Note: the PDK is modified. The flow below ran on ASAP7 with modified .lib files, in which the cells' delays, pin capacitances and power were randomly rescaled. The results are therefore not those of the original ASAP7. The other PDK files (.lef, .gds, wire RC) are unchanged.

===== src/rtl/tiny_fpga_cfg_loader.sv =====
// Bitstream loader: packs an AXI-stream bitstream into per-tile config frames and commits them.
// Optional trailing CRC-8 check is enabled by defining TINY_FPGA_CFG_CRC_EN.
module tiny_fpga_cfg_loader #(
  parameter int unsigned DATA_WIDTH    = 1,
  parameter int unsigned NUM_TILES     = 4,
  parameter int unsigned TILE_CFG_BITS = 24
) (
  input  logic                     clk,
  input  logic                     rst,
  input  logic                     cfg,
  input  logic                     s_tvalid,
  output logic                     s_tready,
  input  logic [DATA_WIDTH-1:0]    s_tdata,
  input  logic                     s_tlast,
  output logic [NUM_TILES-1:0]     tile_cfg_we,
  output logic [TILE_CFG_BITS-1:0] tile_cfg_data,
  output logic                     cfg_commit,
  output logic                     cfg_ready,
  output logic                     cfg_busy,
  output logic                     cfg_error
);

  localparam int unsigned BEATS_PER_TILE = TILE_CFG_BITS / DATA_WIDTH;
  localparam int unsigned PAYLOAD_BEATS  = NUM_TILES * BEATS_PER_TILE;
`ifdef TINY_FPGA_CFG_CRC_EN
  localparam int unsigned CRC_BEATS      = 8 / DATA_WIDTH;
`else
  localparam int unsigned CRC_BEATS      = 0;
`endif
  localparam int unsigned TOTAL_BEATS    = PAYLOAD_BEATS + CRC_BEATS;
  localparam int unsigned BEAT_W         = $clog2(TOTAL_BEATS + 1);
  localparam int unsigned TILE_W         = (NUM_TILES > 1) ? $clog2(NUM_TILES) : 1;
  localparam int unsigned BIT_W          = (BEATS_PER_TILE > 1) ? $clog2(BEATS_PER_TILE) : 1;

  typedef enum logic [2:0] {
    S_IDLE,
    S_LOAD,
    S_DRAIN,
    S_DONE,
    S_ERROR
  } state_t;

  state_t                   state;
  logic [BEAT_W-1:0]        beat_cnt;
  logic [BIT_W-1:0]         bit_cnt;
  logic [TILE_W-1:0]        tile_idx;
  logic [TILE_CFG_BITS-1:0] frame;

  logic                     accept_c;
  logic                     payload_beat_c;
  logic                     last_beat_c;
  logic                     frame_done_c;
  logic                     crc_ok_c;
  logic [TILE_CFG_BITS-1:0] frame_nxt_c;

`ifdef TINY_FPGA_CFG_CRC_EN
  logic [7:0] crc_calc;
  logic [7:0] crc_rx;
  logic [7:0] crc_calc_nxt_c;
  logic [7:0] crc_rx_nxt_c;

  // Serial CRC-8 (poly 0x07) advanced over one beat, earliest bit first.
  function automatic logic [7:0] crc8_step(input logic [7:0] c, input logic [DATA_WIDTH-1:0] d);
    logic [7:0] r;
    r = c;
    for (int i = 0; i < DATA_WIDTH; i++) begin
      if (r[7] ^ d[i]) r = {r[6:0], 1'b0} ^ 8'h07;
      else             r = {r[6:0], 1'b0};
    end
    return r;
  endfunction
`endif

  always_comb begin
    accept_c     = s_tvalid && s_tready;
    last_beat_c  = (beat_cnt == BEAT_W'(TOTAL_BEATS - 1));
    frame_nxt_c  = (frame >> DATA_WIDTH) |
                   (TILE_CFG_BITS'(s_tdata) << (TILE_CFG_BITS - DATA_WIDTH));
`ifdef TINY_FPGA_CFG_CRC_EN
    payload_beat_c = (beat_cnt < BEAT_W'(PAYLOAD_BEATS));
    crc_calc_nxt_c = crc8_step(crc_calc, s_tdata);
    crc_rx_nxt_c   = (crc_rx >> DATA_WIDTH) | (8'(s_tdata) << (8 - DATA_WIDTH));
    crc_ok_c       = (crc_rx_nxt_c == crc_calc);
`else
    payload_beat_c = 1'b1;
    crc_ok_c       = 1'b1;
`endif
    frame_done_c = payload_beat_c && (bit_cnt == BIT_W'(BEATS_PER_TILE - 1));
  end

  // Control FSM; every output is registered and follows the next state.
  always_ff @(posedge clk) begin
    if (rst) begin
      state         <= S_IDLE;
      beat_cnt      <= '0;
      bit_cnt       <= '0;
      tile_idx      <= '0;
      frame         <= '0;
      s_tready      <= 1'b0;
      tile_cfg_we   <= '0;
      tile_cfg_data <= '0;
      cfg_commit    <= 1'b0;
      cfg_ready     <= 1'b0;
      cfg_busy      <= 1'b0;
      cfg_error     <= 1'b0;
`ifdef TINY_FPGA_CFG_CRC_EN
      crc_calc      <= '0;
      crc_rx        <= '0;
`endif
    end else begin
      tile_cfg_we <= '0;
      cfg_commit  <= 1'b0;
      if (cfg) begin
        // Start or restart wins over any beat in the same cycle.
        state     <= S_LOAD;
        beat_cnt  <= '0;
        bit_cnt   <= '0;
        tile_idx  <= '0;
        frame     <= '0;
        s_tready  <= 1'b1;
        cfg_busy  <= 1'b1;
        cfg_ready <= 1'b0;
        cfg_error <= 1'b0;
`ifdef TINY_FPGA_CFG_CRC_EN
        crc_calc  <= '0;
        crc_rx    <= '0;
`endif
      end else begin
        case (state)
          S_LOAD: begin
            if (accept_c) begin
              beat_cnt <= beat_cnt + BEAT_W'(1);
              if (payload_beat_c) begin
                frame <= frame_nxt_c;
`ifdef TINY_FPGA_CFG_CRC_EN
                crc_calc <= crc_calc_nxt_c;
`endif
                if (frame_done_c) begin
                  bit_cnt       <= '0;
                  tile_cfg_data <= frame_nxt_c;
                  tile_cfg_we   <= NUM_TILES'(1) << tile_idx;
                  if (tile_idx != TILE_W'(NUM_TILES - 1)) tile_idx <= tile_idx + TILE_W'(1);
                end else begin
                  bit_cnt <= bit_cnt + BIT_W'(1);
                end
              end
`ifdef TINY_FPGA_CFG_CRC_EN
              else begin
                crc_rx <= crc_rx_nxt_c;
              end
`endif
              if (s_tlast) begin
                s_tready <= 1'b0;
                cfg_busy <= 1'b0;
                if (last_beat_c && crc_ok_c) begin
                  state      <= S_DONE;
                  cfg_commit <= 1'b1;
                  cfg_ready  <= 1'b1;
                end else begin
                  state     <= S_ERROR;
                  cfg_error <= 1'b1;
                end
              end else if (last_beat_c) begin
                state     <= S_DRAIN;
                cfg_error <= 1'b1;
              end
            end
          end
          S_DRAIN: begin
            if (accept_c && s_tlast) begin
              state    <= S_ERROR;
              s_tready <= 1'b0;
              cfg_busy <= 1'b0;
            end
          end
          default: ;
        endcase
      end
    end
  end

endmodule


===== config.mk =====
export PLATFORM = asap7
export DESIGN_NAME = tiny_fpga_cfg_loader
export DESIGN_NICKNAME = d
export VERILOG_FILES = /design/src/rtl/tiny_fpga_cfg_loader.sv
export SDC_FILE = /design/constraint.sdc
export NUM_CORES = 1
export LEC_CHECK = 0
export BUFFER_PORTS_ARGS = -buffer_cell BUFx2_ASAP7_75t_R
export CORE_MARGIN = 0.75
export CORE_UTILIZATION = 30
export CORNER = TC
export CTS_BUF_LIST = BUFx4_ASAP7_75t_R BUFx8_ASAP7_75t_R BUFx16f_ASAP7_75t_R
export CTS_CLUSTER_DIAMETER = 8
export DETAILED_ROUTE_END_ITERATION = 16
export GPL_TIMING_DRIVEN = 0
export PLACE_DENSITY = 0.53
export SYNTH_ARGS = -nofsm -noshare
export SYNTH_HDL_FRONTEND = slang
export SYNTH_SLANG_ARGS = --single-unit
export TC_NLDM_LIB_FILES = /design/modified/asap7sc7p5t_AO_RVT_TT_nldm_211120.lib /design/modified/asap7sc7p5t_INVBUF_RVT_TT_nldm_220122.lib /design/modified/asap7sc7p5t_OA_RVT_TT_nldm_211120.lib /design/modified/asap7sc7p5t_SIMPLE_RVT_TT_nldm_211120.lib /design/modified/asap7sc7p5t_SEQ_RVT_TT_nldm_220123.lib

===== constraint.sdc =====
# times in ps, capacitances in fF
create_clock -name clk -period 440 [get_ports clk]
set_input_delay 44 -clock clk [delete_from_list [all_inputs] [get_ports clk]]
set_output_delay 44 -clock clk [all_outputs]
set_load 10 [all_outputs]

===== asap7_excerpts/config.mk =====
# Excerpt of asap7/config.mk
# The design's config.mk overrides what is set with ?=.
export DONT_USE_CELLS          = *x1p*_ASAP7* *xp*_ASAP7*
export DONT_USE_CELLS          += SDF* ICG*
export IO_PLACER_H             ?= M4
export IO_PLACER_V             ?= M5
export PLACE_DENSITY ?= 0.60
export MIN_ROUTING_LAYER       ?= M2
export MIN_CLK_ROUTING_LAYER   ?= M4
export MAX_ROUTING_LAYER       ?= M7

===== asap7_excerpts/tech.lef =====
# Excerpt of asap7/lef/asap7_tech_1x_201209.lef
LAYER M2
  TYPE ROUTING ;
  DIRECTION HORIZONTAL ;
  WIDTH 0.018 ;
  PITCH 0.045 0.036 ;
END M2
LAYER M3
  TYPE ROUTING ;
  DIRECTION VERTICAL ;
  PITCH 0.036 ;
  WIDTH 0.018 ;
END M3
LAYER M4
  TYPE ROUTING ;
  DIRECTION HORIZONTAL ;
  PITCH 0.048 ;
  WIDTH 0.024 ;
END M4
LAYER M5
  TYPE ROUTING ;
  DIRECTION VERTICAL ;
  PITCH 0.048 ;
  WIDTH 0.024 ;
END M5
LAYER M6
  TYPE ROUTING ;
  DIRECTION HORIZONTAL ;
  PITCH 0.064 ;
  WIDTH 0.032 ;
END M6
LAYER M7
  TYPE ROUTING ;
  DIRECTION VERTICAL ;
  PITCH 0.064 ;
  WIDTH 0.032 ;
  TYPE ROUTING ;
  DIRECTION VERTICAL ;
END M7
# Excerpt of asap7/lef/asap7sc7p5t_28_R_1x_220121a.lef
SITE asap7sc7p5t
  CLASS CORE ;
  SIZE 0.054 BY 0.270 ;
END asap7sc7p5t

===== asap7_excerpts/setRC.tcl =====
# Excerpt of asap7/setRC.tcl
# Resistance in kohm and capacitance in fF, per um of wire. Final timing uses extracted values instead.
set_layer_rc -layer M2 -resistance 4.62311E-02 -capacitance 1.84542E-01
set_layer_rc -layer M3 -resistance 3.63251E-02 -capacitance 1.53955E-01
set_layer_rc -layer M4 -resistance 2.03083E-02 -capacitance 1.89434E-01
set_layer_rc -layer M5 -resistance 1.93005E-02 -capacitance 1.71593E-01
set_layer_rc -layer M6 -resistance 1.18619E-02 -capacitance 1.76146E-01
set_layer_rc -layer M7 -resistance 1.25311E-02 -capacitance 1.47030E-01
set_wire_rc -signal -resistance 3.23151E-02 -capacitance 1.73323E-01
set_wire_rc -clock -resistance 5.13971E-02 -capacitance 1.44549E-01

===== asap7_excerpts/modified/cells.lib =====
/* modified .lib: these are not the original PDK's values */
/* An excerpt, not the whole library; the values are the modified ones that the flow read. It holds,
   for a selection of cell families, the type with the most instances after synthesis of run 1. Some
   cells of the worst setup path after layout of run 1 are included. Some of that path's arcs have
   their delay table, with only the index points near the path's slews and loads. Further tables are
   examples, with their first few index points only. All files have the units and conditions of the
   first. Other cells, attributes and tables are omitted. */
/* /design/modified/asap7sc7p5t_AO_RVT_TT_nldm_211120.lib (modified) */
library (asap7sc7p5t_AO_RVT_TT_nldm_211120) {
  delay_model : table_lookup;
  capacitive_load_unit (1,ff);
  leakage_power_unit : "1pW";
  time_unit : "1ps";
  voltage_unit : "1V";
  input_threshold_pct_fall : 50;
  input_threshold_pct_rise : 50;
  nom_voltage : 0.7;
  output_threshold_pct_fall : 50;
  output_threshold_pct_rise : 50;
  slew_lower_threshold_pct_fall : 10;
  slew_lower_threshold_pct_rise : 10;
  slew_upper_threshold_pct_fall : 90;
  slew_upper_threshold_pct_rise : 90;
  lu_table_template (delay_template_7x7_x1) {
    variable_1 : input_net_transition;
    variable_2 : total_output_net_capacitance;
  }
  cell (AO21x1_ASAP7_75t_R) {
    area : 0.08748;
    leakage_power () {
      value : 137.106;
    }
    pin (Y) {
      direction : output;
      function : "(A1 * A2) + (B)";
      max_capacitance : 46.08;
      timing () {
        related_pin : "A1";
        timing_sense : positive_unate;
        timing_type : combinational;
        cell_rise (delay_template_7x7_x1) {
          index_1 ("5, 10, 20");
          index_2 ("0.72, 1.44, 2.88");
          values ( \
            "17.3334, 20.7354, 26.9174", \
            "18.4851, 21.8855, 28.0618", \
            "20.6007, 24.0048, 30.1936" \
          );
        }
      }
    }
    pin (A1) {
      direction : input;
      capacitance : 0.761754;
    }
    pin (A2) {
      direction : input;
      capacitance : 0.780927;
    }
    pin (B) {
      direction : input;
      capacitance : 0.78191;
    }
  }
}
/* /design/modified/asap7sc7p5t_INVBUF_RVT_TT_nldm_220122.lib (modified) */
library (asap7sc7p5t_INVBUF_RVT_TT_nldm_211120) {
  lu_table_template (delay_template_7x7_x1) {
    variable_1 : input_net_transition;
    variable_2 : total_output_net_capacitance;
  }
  power_lut_template (power_template_7x7_x1) {
    variable_1 : input_transition_time;
    variable_2 : total_output_net_capacitance;
  }
  cell (BUFx2_ASAP7_75t_R) {
    area : 0.0729;
    leakage_power () {
      value : 117.326;
    }
    pin (Y) {
      direction : output;
      function : "A";
      max_capacitance : 92.16;
      timing () {
        related_pin : "A";
        timing_sense : positive_unate;
        timing_type : combinational;
        cell_rise (delay_template_7x7_x1) {
          index_1 ("40, 80, 160");
          index_2 ("2.88, 5.76, 11.52, 23.04");
          values ( \
            "33.2128, 39.7215, 52.0843, 76.4999", \
            "41.1822, 47.7381, 60.1673, 84.6405", \
            "51.8627, 58.5259, 70.9847, 95.4839" \
          );
        }
      }
    }
    pin (A) {
      direction : input;
      capacitance : 0.731962;
    }
  }
  cell (INVx1_ASAP7_75t_R) {
    area : 0.04374;
    leakage_power () {
      value : 60.3674;
    }
    pin (Y) {
      direction : output;
      function : "!A";
      max_capacitance : 46.08;
      timing () {
        related_pin : "A";
        timing_sense : negative_unate;
        timing_type : combinational;
        cell_fall (delay_template_7x7_x1) {
          index_1 ("40, 80, 160");
          index_2 ("1.44, 2.88, 5.76");
          values ( \
            "13.7234, 18.9291, 26.9877", \
            "18.2628, 25.5614, 36.2997", \
            "24.054, 34.1614, 49.0708" \
          );
        }
      }
      internal_power () {
        related_pin : "A";
        rise_power (power_template_7x7_x1) {
          index_1 ("5, 10, 20");
          index_2 ("0.72, 1.44, 2.88");
          values ( \
            "0.115497, 0.118519, 0.120561", \
            "0.110425, 0.113276, 0.114149", \
            "0.108647, 0.110449, 0.114031" \
          );
        }
      }
    }
    pin (A) {
      direction : input;
      capacitance : 0.725316;
    }
  }
}
/* /design/modified/asap7sc7p5t_OA_RVT_TT_nldm_211120.lib (modified) */
library (asap7sc7p5t_OA_RVT_TT_nldm_211120) {
  lu_table_template (delay_template_7x7_x1) {
    variable_1 : input_net_transition;
    variable_2 : total_output_net_capacitance;
  }
  power_lut_template (power_template_7x7_x1) {
    variable_1 : input_transition_time;
    variable_2 : total_output_net_capacitance;
  }
  cell (OA211x2_ASAP7_75t_R) {
    area : 0.11664;
    leakage_power () {
      value : 112.497;
    }
    pin (Y) {
      direction : output;
      function : "(A1 * B * C) + (A2 * B * C)";
      max_capacitance : 92.16;
      timing () {
        related_pin : "A2";
        timing_sense : positive_unate;
        timing_type : combinational;
        cell_rise (delay_template_7x7_x1) {
          index_1 ("40, 80");
          index_2 ("1.44, 2.88, 5.76");
          values ( \
            "27.7744, 30.9825, 36.3702", \
            "33.8313, 37.1452, 42.6165" \
          );
        }
      }
      internal_power () {
        related_pin : "C";
        when : "(!A1 * A2 * B)";
        rise_power (power_template_7x7_x1) {
          index_1 ("5, 10");
          index_2 ("1.44, 2.88");
          values ( \
            "0.135014, 0.139449", \
            "0.1336, 0.138134" \
          );
        }
      }
    }
    pin (A1) {
      direction : input;
      capacitance : 0.53202;
    }
    pin (A2) {
      direction : input;
      capacitance : 0.56343;
    }
    pin (B) {
      direction : input;
      capacitance : 0.429255;
    }
    pin (C) {
      direction : input;
      capacitance : 0.440855;
    }
  }
}
/* /design/modified/asap7sc7p5t_SIMPLE_RVT_TT_nldm_211120.lib (modified) */
library (asap7sc7p5t_SIMPLE_RVT_TT_nldm_211120) {
  lu_table_template (delay_template_7x7_x1) {
    variable_1 : input_net_transition;
    variable_2 : total_output_net_capacitance;
  }
  cell (AND4x1_ASAP7_75t_R) {
    area : 0.10206;
    leakage_power () {
      value : 120.687;
    }
    pin (Y) {
      direction : output;
      function : "(A * B * C * D)";
      max_capacitance : 46.08;
      timing () {
        related_pin : "A";
        timing_sense : positive_unate;
        timing_type : combinational;
        cell_rise (delay_template_7x7_x1) {
          index_1 ("5, 10");
          index_2 ("0.72, 1.44");
          values ( \
            "25.0954, 29.0261", \
            "26.171, 30.1353" \
          );
        }
      }
    }
    pin (A) {
      direction : input;
      capacitance : 0.683813;
    }
    pin (B) {
      direction : input;
      capacitance : 0.635399;
    }
    pin (C) {
      direction : input;
      capacitance : 0.6317;
    }
    pin (D) {
      direction : input;
      capacitance : 0.652946;
    }
  }
  cell (NAND2x1_ASAP7_75t_R) {
    area : 0.08748;
    leakage_power () {
      value : 74.8131;
    }
    pin (Y) {
      direction : output;
      function : "(!A) + (!B)";
      max_capacitance : 46.08;
      timing () {
        related_pin : "A";
        timing_sense : negative_unate;
        timing_type : combinational;
        cell_rise (delay_template_7x7_x1) {
          index_1 ("5, 10, 20");
          index_2 ("0.72, 1.44");
          values ( \
            "10.0658, 12.9411", \
            "11.7297, 14.6994", \
            "15.2782, 18.1919" \
          );
        }
      }
    }
    pin (A) {
      direction : input;
      capacitance : 1.37635;
    }
    pin (B) {
      direction : input;
      capacitance : 1.37656;
    }
  }
  cell (NOR2x1_ASAP7_75t_R) {
    area : 0.08748;
    leakage_power () {
      value : 126.377;
    }
    pin (Y) {
      direction : output;
      function : "(!A * !B)";
      max_capacitance : 46.08;
    }
    pin (A) {
      direction : input;
      capacitance : 1.04141;
    }
    pin (B) {
      direction : input;
      capacitance : 1.05787;
    }
  }
  cell (NOR3x1_ASAP7_75t_R) {
    area : 0.16038;
    pin (Y) {
      direction : output;
      function : "(!A * !B * !C)";
      max_capacitance : 46.08;
      timing () {
        related_pin : "B";
        timing_sense : negative_unate;
        timing_type : combinational;
        cell_rise (delay_template_7x7_x1) {
          index_1 ("20, 40");
          index_2 ("5.76, 11.52, 23.04");
          values ( \
            "30.9062, 50.6297, 90.058", \
            "35.3204, 55.1314, 94.4837" \
          );
        }
      }
    }
    pin (A) {
      direction : input;
      capacitance : 1.36847;
    }
    pin (B) {
      direction : input;
      capacitance : 1.32934;
    }
    pin (C) {
      direction : input;
      capacitance : 1.28461;
    }
  }
  cell (OR4x1_ASAP7_75t_R) {
    area : 0.10206;
    leakage_power () {
      value : 128.799;
    }
    pin (Y) {
      direction : output;
      function : "(A) + (B) + (C) + (D)";
      max_capacitance : 46.08;
    }
    pin (A) {
      direction : input;
      capacitance : 0.864454;
    }
    pin (B) {
      direction : input;
      capacitance : 0.80019;
    }
    pin (C) {
      direction : input;
      capacitance : 0.794277;
    }
    pin (D) {
      direction : input;
      capacitance : 0.822486;
    }
  }
  cell (OR4x2_ASAP7_75t_R) {
    area : 0.11664;
    pin (Y) {
      direction : output;
      function : "(A) + (B) + (C) + (D)";
      max_capacitance : 92.16;
      timing () {
        related_pin : "D";
        timing_sense : positive_unate;
        timing_type : combinational;
        cell_fall (delay_template_7x7_x1) {
          index_1 ("20, 40, 80");
          index_2 ("2.88, 5.76, 11.52");
          values ( \
            "44.5606, 50.7966, 60.8644", \
            "47.3953, 53.6106, 63.7085", \
            "52.1672, 58.4885, 68.5755" \
          );
        }
      }
    }
    pin (A) {
      direction : input;
      capacitance : 0.861665;
    }
    pin (B) {
      direction : input;
      capacitance : 0.799787;
    }
    pin (C) {
      direction : input;
      capacitance : 0.79507;
    }
    pin (D) {
      direction : input;
      capacitance : 0.82032;
    }
  }
  cell (XNOR2x2_ASAP7_75t_R) {
    area : 0.16038;
    leakage_power () {
      value : 371.363;
    }
    pin (Y) {
      direction : output;
      function : "(A * B) + (!A * !B)";
      max_capacitance : 92.16;
      timing () {
        related_pin : "A";
        timing_sense : positive_unate;
        timing_type : combinational;
        when : "B";
        cell_rise (delay_template_7x7_x1) {
          index_1 ("5, 10, 20");
          index_2 ("1.44, 2.88, 5.76");
          values ( \
            "22.791, 26.6373, 33.2426", \
            "23.9926, 27.8385, 34.4451", \
            "26.3324, 30.1655, 36.7475" \
          );
        }
      }
    }
    pin (A) {
      direction : input;
      capacitance : 1.245;
    }
    pin (B) {
      direction : input;
      capacitance : 1.20365;
    }
  }
}
/* /design/modified/asap7sc7p5t_SEQ_RVT_TT_nldm_220123.lib (modified) */
library (asap7sc7p5t_SEQ_RVT_TT_nldm_220123) {
  lu_table_template (delay_template_7x7) {
    variable_1 : input_net_transition;
    variable_2 : total_output_net_capacitance;
  }
  power_lut_template (passive_power_template_7x1) {
    variable_1 : input_transition_time;
  }
  cell (DFFHQNx1_ASAP7_75t_R) {
    area : 0.2916;
    leakage_power () {
      value : 298.658;
    }
    pin (QN) {
      direction : output;
      function : "IQN";
      max_capacitance : 46.08;
      timing () {
        related_pin : "CLK";
        timing_sense : non_unate;
        timing_type : rising_edge;
        cell_rise (delay_template_7x7) {
          index_1 ("10, 20, 40");
          index_2 ("2.88, 5.76, 11.52");
          values ( \
            "57.7421, 70.2496, 92.4663", \
            "60.8054, 73.3139, 95.5303", \
            "65.8896, 78.394, 100.623" \
          );
        }
      }
    }
    pin (CLK) {
      direction : input;
      capacitance : 0.59342;
      internal_power () {
        when : "(!D * !QN)";
        fall_power (passive_power_template_7x1) {
          index_1 ("5, 10");
          values ( \
            "0.648436, 0.644558" \
          );
        }
      }
    }
    pin (D) {
      direction : input;
      capacitance : 0.698528;
    }
    ff (IQN,IQNN) {
      clocked_on : "CLK";
      next_state : "!D";
    }
  }
}

Results with the modified .lib:
# --- Word-level counts from Yosys, hierarchy flattened ---
# Index checks and enable logic that the tools add are counted.
op_classes:
  bitwise: 6
  reduce_logical: 16
  n_mux: 17
  eq_ne: 13
  shifts: 1
  n_addsub: 3
op_table:
  columns: ["cell", "n"]
  rows:
  - ["$reduce_and A4 Y1", 7]
  - ["$or A23 B24 Y24", 1]
  - ["$mux W3", 5]
  - ["$ne A3 B3 Y1 const B", 4]
  - ["$reduce_or A5 Y1", 2]
  - ["$mux W1", 9]
  - ["$ne A2 B2 Y1 const B", 4]
  - ["$add A7 B1 Y7 const B", 1]
  - ["$eq A7 B7 Y1 const B", 1]
  - ["$pmux W3 S2", 1]
  - ["$add A5 B1 Y5 const B", 1]
  - ["$eq A5 B5 Y1 const B", 1]
  - ["$mux W5", 1]
  - ["$not A1 Y1", 5]
  - ["$ne A4 B4 Y1 const B", 1]
  - ["$reduce_bool A2 Y1", 2]
  - ["$shl A1 B2 Y4 const A", 1]
  - ["$eq A3 B1 Y1 const B", 1]
  - ["$eq A3 B2 Y1 const B", 1]
  - ["$reduce_bool A3 Y1", 1]
  - ["$add A2 B1 Y2 const B", 1]
  - ["$logic_and A1 B1 Y1", 2]
  - ["$pmux W1 S2", 1]
  - ["$reduce_and A2 Y1", 1]
  - ["$reduce_or A2 Y1", 1]
word_totals:
  reg_bits: 73
  output_inout_bits: 33

# --- Longest topological paths before layout ---
# Gate-level depths: netlist of run 1.
depth:
  ltp_word: 6
  depth_mapped: 6

# --- Least setup slack after synthesis of run 1 ---
# No wires, ideal clock.
synth_timing:
  kind: "reg2reg"
  from: "register, netlist name cfg_busy"
  to: "register cfg_commit"
  required_time_ps: 423.4
  path_slack_ps: 173.3
  path_buffers: 1
  setup_ps: 16.6
  t_arrival_ps: 250.2
  path_stages_with_launch: 6
  path_cell_list: "DFFHQNx1 -> INVx1 -> AND5x1 -> BUFx3 -> AND3x1 -> AND2x2"
synth_rtl:
  columns: ["item", "line_no", "source"]
  rows:
  - ["to (signal assigned)", "102", "cfg_commit <= 1'b0;"]
  - ["to (signal assigned)", "112", "cfg_commit <= 1'b0;"]
  - ["to (signal assigned)", "157", "cfg_commit <= 1'b1;"]
  - ["to (decl)", "17", "output logic cfg_commit,"]

# --- Worst setup path after layout of run 1 ---
layout_timing:
  from: "register state[1]"
  to: "register tile_cfg_data[1]"
layout_between:
  elab_chain_len: 2
layout_lines:
  columns: ["item", "line_no", "source"]
  rows:
  - ["from (decl)", "43", "state_t state;"]
  - ["from (signal assigned)", "94", "state <= S_IDLE;"]
  - ["from (signal assigned)", "115", "state <= S_LOAD;"]
  - ["from (signal assigned)", "156", "state <= S_DONE;"]
  - ["$eq A3 B1 Y1", "129", "case (state)"]
  - ["$reduce_and A4 Y1 (no line)", null, null]
  - ["to (signal assigned)", "140", "tile_cfg_data <= frame_nxt_c;"]
  - ["to (decl)", "16", "output logic [TILE_CFG_BITS-1:0] tile_cfg_data,"]
# Every way passes these cells.
# A chain may end at the register's enable or synchronous reset.

# --- Cells and area after synthesis of run 1, for the excerpt's cell types ---
synth_cells_by_type:
  columns: ["cell_type", "n", "total_area_um2"]
  rows:
  - ["DFFHQNx1", 72, 20.995]
  - ["INVx1", 67, 2.931]
  - ["OA211x2", 52, 6.065]
  - ["OR4x1", 27, 2.756]
  - ["NAND2x1", 24, 2.100]
  - ["BUFx2", 12, 0.875]
  - ["AND4x1", 8, 0.816]
  - ["NOR2x1", 5, 0.437]
  - ["XNOR2x2", 3, 0.481]
  - ["AO21x1", 3, 0.262]
  - ["NOR3x1", 2, 0.321]
  - ["OR4x2", 1, 0.117]
  - ["other types (18)", 62, 6.955]
  - ["total", 338, 45.111]

# --- Slew, load and delay along the final worst setup path of run 1 ---
# Extracted parasitics: loads include the wires, and delays are computed at the effective capacitance, not at the whole load.
layout_path_start:
  kind: "reg2reg"
  launch_clock_arrival_ps: 72.8
layout_arcs:
  columns: ["cell_type", "pins", "edge_in_out", "wire_delay_in_ps", "in_slew_ps", "fanout", "load_fF", "arc_delay_ps"]
  rows:
  - ["DFFHQNx1", "CLK -> QN", "rise -> rise", 0.0, 26.8, 5, 4.91, 71.2]
  - ["INVx1", "A -> Y", "rise -> fall", 0.2, 52.5, 3, 2.58, 19.6]
  - ["OR4x2", "D -> Y", "fall -> fall", 0.3, 23.0, 2, 4.74, 48.8]
  - ["NOR3x1", "B -> Y", "fall -> rise", 0.5, 26.0, 9, 7.31, 37.1]
  - ["BUFx2", "A -> Y", "rise -> rise", 0.9, 65.1, 10, 7.46, 47.4]
  - ["OA211x2", "A2 -> Y", "rise -> rise", 2.4, 42.7, 1, 0.81, 26.8]
layout_path_end:
  t_arrival_ps: 327.9
  required_time_ps: 501.5
  path_slack_ps: 173.5

Results with the modified .lib:
==> results of run 1 <==
## logic make-up (layout without fill, tap and decap cells)
kind of cell,Yosys count,in the layout,share of synthesized area (%)
and+or+nand+nor,93,93,19.94
buffers and inverters,93,149,12.51
AOI/OAI and AO/OA,76,76,19.59
DFF,72,72,46.54
xor gates and xnor gates,4,4,1.422
## repair_timing
action / CTS / global route
hold endpoints to repair: 2 / 0
endpoints found under the setup margin: 0 / 0
hold buffers: 2 / 0
## area by class of cell
class / instances / area [sq um]
Buffer: 25 / 2.654
Clock buffer: 9 / 0.9185
Clock inverter: 7 / 0.4957
Fill cell: 728 / 96.21
Inverter: 68 / 2.989
Multi-Input combinational cell: 173 / 18.47
Sequential cell: 72 / 21.00
Tap cell: 90 / 2.624
Timing Repair Buffer: 40 / 2.916
## layout by cell type, fill, tap and decap left out, types with 2 or more instances in the layout
| master | instances |
|---|---|
| NAND2x1 | 24 |
| INVx3 | 3 |
| OR4x1 | 27 |
| OA21x2 | 11 |
| AND3x1 | 6 |
| BUFx6f | 2 |
| AO21x1 | 3 |
| AND5x1 | 3 |
| NOR2x1 | 5 |
| AND4x1 | 8 |
| BUFx3 | 8 |
| OAI21x1 | 5 |
| XNOR2x2 | 3 |
| DFFHQNx1 | 72 |
| NOR3x1 | 2 |
| BUFx12f | 3 |
| OA211x2 | 52 |
| INVx1 | 69 |
| OR5x1 | 3 |
| OR2x2 | 4 |
| BUFx4 | 9 |
| AND2x2 | 4 |
| BUFx2 | 52 |
| OR3x1 | 6 |
## path summary, 6_finish.rpt
check                           startpoint               end  depth (start not counted)
worst max-delay path              state[1]  tile_cfg_data[1]                          5
worst min-delay path                   rst          cfg_busy                          3
worst max register to register    state[1]  tile_cfg_data[1]                          5
worst min register to register   cfg_ready         cfg_ready                          2
## report_power, final
part,internal (mW),total [mW],switching [mW]
registers,0.219,0.221,0.00138
clock network,0.0304,0.115,0.0845
logic,0.00562,0.0178,0.0122
## through the flow
step           cell area (sq um)  hold WS (ps)  total power, mW  std cells
2_1_floorplan              45.11         41.16           0.2441        338
3_3_place_gp               50.51         59.53           0.2479        466
3_5_place_dp               50.51         59.07           0.2481        466
4_1_cts                    52.07         3.872           0.3570        484
5_1_grt                    52.07         3.294           0.3638        484
6_report                   52.07         6.886           0.3534        484
## registers in the layout, indices dropped and copies added, names as in the netlist
register       count
beat_cnt           7
tile_cfg_we        4
cfg_commit         1
cfg_ready          1
state              3
bit_cnt            5
frame             23
cfg_busy           1
tile_idx           2
cfg_error          1
tile_cfg_data     24
## worst max-delay path: stages, from the launching register on
cell      delay, ps
DFFHQNx1         71
INVx1            20
OR4x2            49
NOR3x1           37
BUFx2            47
OA211x2          27
## synth_stat cells (4+ instances only)
| cell type | n |
|---|---|
| AND4x1 | 8 |
| AND3x1 | 6 |
| BUFx2 | 12 |
| OA211x2 | 52 |
| OAI21x1 | 5 |
| OR3x1 | 6 |
| NAND2x1 | 24 |
| DFFHQNx1 | 72 |
| OA21x2 | 11 |
| OR2x2 | 4 |
| NOR2x1 | 5 |
| INVx1 | 67 |
| BUFx3 | 8 |
| OR4x1 | 27 |
| AND2x2 | 4 |
## routing by layer
metal	share of wire (%)	GRT usage (%)
M3	48	11.24
M6	0	0
M4	6.0	2.496
M7	0	0
M5	2.2	1.677
M2	44	13.35
==> impl_results.md, run 1 <==
- Final Util: about a third
- Routed length on M2: around 380 um
- Synthesis warning total: 1
- GRT overflow: 0
- Slew @ Worst Pin: between 80 and 90 ps
- Post-route minimum period: 266.5 ps
- Slew Limit Fails: 0
- Post-DP HPWL: ~620 um
- #FFs+latches synth: 72
- I/O pin count: 39
- Largest net degree at the start of global routing: 13
- M3 routed WL: roughly 420 um
- Total CTS buffers: 9
- GPL Wtd Cong: 0.5244
- Setup_tns: 0 ps
- Vias in the first global route: between 2,000 and 3,000
- Cells after Synth: between 300 and 400
- Final worst slack: 173.5 ps
- IO Port Bufs: 38
- Clock transition at path regs: 27 ps
- Worst reg-to-reg setup slack: between 150 and 200 ps
- Clk_skew: roughly 5.3 ps
- CTS sink cnt: approximately 70
- Area grow syn2layout: 15.42%
- TritonCTS clock tree: done
- M4 wire len: around 52 um
- Detailed Route Iter0 Violations: 73
- Number of max-cap violations: 0
- H-tree levels: 3
- Core Region: ~150 sq um
- Area share of the leading cell type in the synthesized netlist: between 40% and 50%
- Average wire per standard cell: ~1.8 um
- Die ar.: 189.4 sq um
- Residual DRC: 0
- Crit share post-route: between 60 and 70%
- Critical Path Source Type: register
- Clock Latency Late Sink: about 74 ps
- Critical path data arrival time: 328 ps
- Fraction of layout cells with a size suffix above 1: 39.85%
- Final Hold Viols: 0
- Starting Density: between 30% and 40%
- Routed Antenna Nets: 0
- Setup WS pre-CTS: between 150 and 200 ps
- Final net count: slightly below 400
- Cts repair resizes: 0
- First-pass GRT wire length: approximately 1400 um
- Clock root cell: BUFx4
- Seq/Total Area, Yosys: ~47%
- Drt via density: ~6.4
- Clk buf depth: 2
- Pleak: about 53 nW
- Post-Route WL: around 870 um
- Syn Nets: ~340
- Hold Crit Class: input pin to register
- Ranking of synthesized cells by area: DFFHQNx1, OA211x2, INVx1
- Power per cell area: slightly below 7000 nW/um^2
- RSZ-0062 raised after global routing: no
- FP Rows: 45
- GRT Overall Usage: under 10%
- Peak supply drop: approximately 1500 uV
- Leading area contributor after synthesis: DFFHQNx1
- Fmax: 3753 MHz
- Endpoint class of the critical path: register
- Crit-path max FO: 10
- Most used DFF post-synth: DFFHQNx1
- Syn_area_per_cell: approximately 0.13 sq um
- Die extent in x: 13.76 um
- CP Class: register to register
- Asr flop ratio synth: 0%
- First-pass DRT Iterations: 2
- Mapped Area: ~45 sq um
- Slew Limit Headroom: ~74%
- Outcome: finished, final reports clean
- # setup viols final: 0
- Setup bufs post-CTS: 0
- Worst Path Required: about 500 ps
- Unique cell type count in the Yosys netlist: 30
- Via count: roughly 3,100
- Die Height: around 14 um
- Antenna diodes: 0
No activity file was read; power rests on OpenSTA's default activity.
==> inputs of run 2 (changes only) <==
Clock period 440 ps to 260 ps, I/O delays scaled along.
Results with the modified .lib:
==> impl_results.md, run 2 (synthesis gave the netlist of run 1 again) <==
- NetSw: 0.1747 mW (+78%)
- Switching Share: 28.66% (+0.90 points)
- R2R depth: 6 (+1)
- Fraction of layout cells with a size suffix above 1: 42.04% (+2.2 points)
- Crit-path max FO: 10 (unchanged)
- CTS sink cnt: 72 (unchanged)
- Critical Path Max Stage Delay: 56 ps (-15 ps)
- Endpoint class of the critical path: register
- Outcome: finished, final reports clean
- CP Class: register to register
- First-pass DRT Iterations: 3 (+1)
- Final Hold Viols: 0 (unchanged)
- Max stage delay cell, worst path: DFFHQNx1
- Total CTS buffers: 9 (unchanged)
- GRT overflow: 0 (unchanged)
- Drt via density: 6.335 (-1.2%)
- Critical path data arrival time: 326 ps (-2 ps)
- Hold Crit Class: input pin to register
- Critical R2R Launch: state[0]
- Post-route minimum period: 256.2 ps (-10.26 ps)
- Peak supply drop: 2406 uV (+56%)
- Seq pwr share: 61.2% (-1.2 points)
- Area grow syn2layout: 17.42%
- Starting Density: 30.42% (unchanged)
- GRT Overall Usage: 5.860% (-0.029 points)
- Largest net degree at the start of global routing: 14 (+1)
- Fmax: 3903 MHz (+4.0%)
- Hold Path Cell Cnt: 4 (+1)
- Critical Path Most Common Cell: BUFx12f
- Worst Path Required: 330 ps (-172 ps)
- IO Port Bufs: 38 (unchanged)
- Post-DP HPWL: 619.9 um (about the same)
- TritonCTS clock tree: done
- Routed Antenna Nets: 0 (unchanged)
- RSZ-0062 raised after global routing: yes
- Die ar.: 189.4 sq um (unchanged)
- Core Region: 148.3 sq um (unchanged)
- Worst-path cell chain: BUFx6f, OR4x2, BUFx12f, BUFx12f, OR4x1, OA211x2
- Clock root cell: BUFx4
- Logic pwr share: 5.2% (+0.2 points)
- FP Rows: 45 (unchanged)
- Clk buf depth: 2 (unchanged)
- Clock transition at path regs: 30 ps (+3 ps)
- Top Registers: tile_cfg_data x24, frame x23, beat_cnt x7
- First-pass GRT wire length: 1419 um (-0.56%)
- GPL Wtd Cong: 0.5174 (-1.3%)
- Number of max-cap violations: 0 (unchanged)
- Clock Power Share: 33.6% (+1.1 points)
- Clk_skew: 5.836 ps (+0.5235 ps)
- Internal: 0.4349 mW (+70%)
- Final net count: 403 (+2.0%)
- Worst Setup SP: state[0]
- H-tree levels: 3 (unchanged)
- Placed Area: 50.52 sq um (about the same)
- Average wire per standard cell: 1.776 um (-1.1%)
- Antenna diodes: 0 (unchanged)
- # setup viols final: 0 (unchanged)
- Leading cell type in the layout, fill and taps excluded: DFFHQNx1
- I/O pin count: 39 (unchanged)
- Reg with most FFs: tile_cfg_data
- Residual DRC: 0 (unchanged)
- Post-Route WL: 874 um (+0.58%)
- Critical Path Source Type: register
- Detailed Route Iter0 Violations: 72 (-1.4%)
- Slew @ Worst Pin: 82.27 ps (+0.5719 ps)
- Number of flip-flops in the largest register: 24 (unchanged)
- Setup_tns: 0 ps (unchanged)
- Crit path to: tile_cfg_data[1]
- Power per cell area: 11,510 nW/um^2 (+70%)
- Die extent in x: 13.76 um (unchanged)
- Clock Latency Late Sink: 75 ps (about the same)
- Pleak: 54.57 nW (+2.4%)
- Commonest non-fill, non-tap cells in the layout: DFFHQNx1, INVx1, BUFx2
- Worst reg-to-reg setup slack: 4 ps (-170 ps)
- Via count: 3,117 (+0.42%)
- Worst R2R End: tile_cfg_data[1]
- Die Height: 13.76 um (unchanged)
- Crit share post-route: 98.54% (+38 points)
- Final instance area: 52.97 sq um (+1.7%)
- Slew Limit Fails: 0 (unchanged)
- Vias in the first global route: 2,911 (-2.7%)
- Slew Limit Headroom: 74.29% (-0.18 points)
run 2: power groups by stage:
stage	sequential [mW]	combinational, mW	clock [mW]
2_1_floorplan	0.390	0.0235	0
3_3_place_gp	0.390	0.0297	0
3_5_place_dp	0.390	0.0299	0
4_1_cts	0.373	0.0316	0.210
5_1_grt	0.373	0.0332	0.218
6_report	0.373	0.0315	0.205
run 2: per-stage QoR:
step           hold slack, ps  utilization [%]  setup WS, ps  total power [mW]  std cells
4_1_cts                0.9887            35.51        0.1261            0.6153        490
2_1_floorplan           23.16                -         13.07            0.4131        338
6_report                3.218            35.72         3.795            0.6096        492
3_5_place_dp            50.87            34.07        -6.782            0.4198        466
3_3_place_gp            50.51            34.07        -4.054            0.4196        466
5_1_grt                 2.442            35.72        -1.297            0.6245        492
run 2: worst max-delay path: cells and delay by family (launching register included):
kind / cells / cell delay, ps
AO/OA/AOI/OAI: 1 / 28
flip-flops: 1 / 56
buffers and inverters: 3 / 80
AND/OR/NAND/NOR: 2 / 82
run 2: cell type report:
| cell class | instances | area, sq um |
|---|---|---|
| inverter | 68 | 3.003 |
| multi-input combinational | 173 | 18.62 |
| sequential | 72 | 21.00 |
| tap | 90 | 2.624 |
| timing repair buffer | 48 | 3.543 |
| fill | 734 | 95.31 |
| clock inverter | 7 | 0.5832 |
| buffer | 25 | 2.683 |
| clock buffer | 9 | 0.9185 |
run 2: timing repair:
item	4_1_cts	5_1_grt
pin swaps	0	1
setup buffers	1	2
resized for setup	2	2
hold endpoints to repair	11	0
hold buffers	7	0
endpoints found under the setup margin	22	21
run 2: how the worst min path moves through the flow:
stage               start     endpoint
finish                rst  tile_idx[1]
global route          rst  tile_idx[1]
CTS                   rst  tile_idx[1]
detailed placement    rst     cfg_busy
global placement      rst     cfg_busy
floorplan             rst     cfg_busy
run 2: per-layer routing:
metal	vias up	global-route usage (%)	wire length, um
M3	130	10.88	404
M1	1278	-	-
M2	1679	13.40	391
M5	0	1.633	20
M4	30	2.787	58
M7	-	0	0
M6	0	0	0
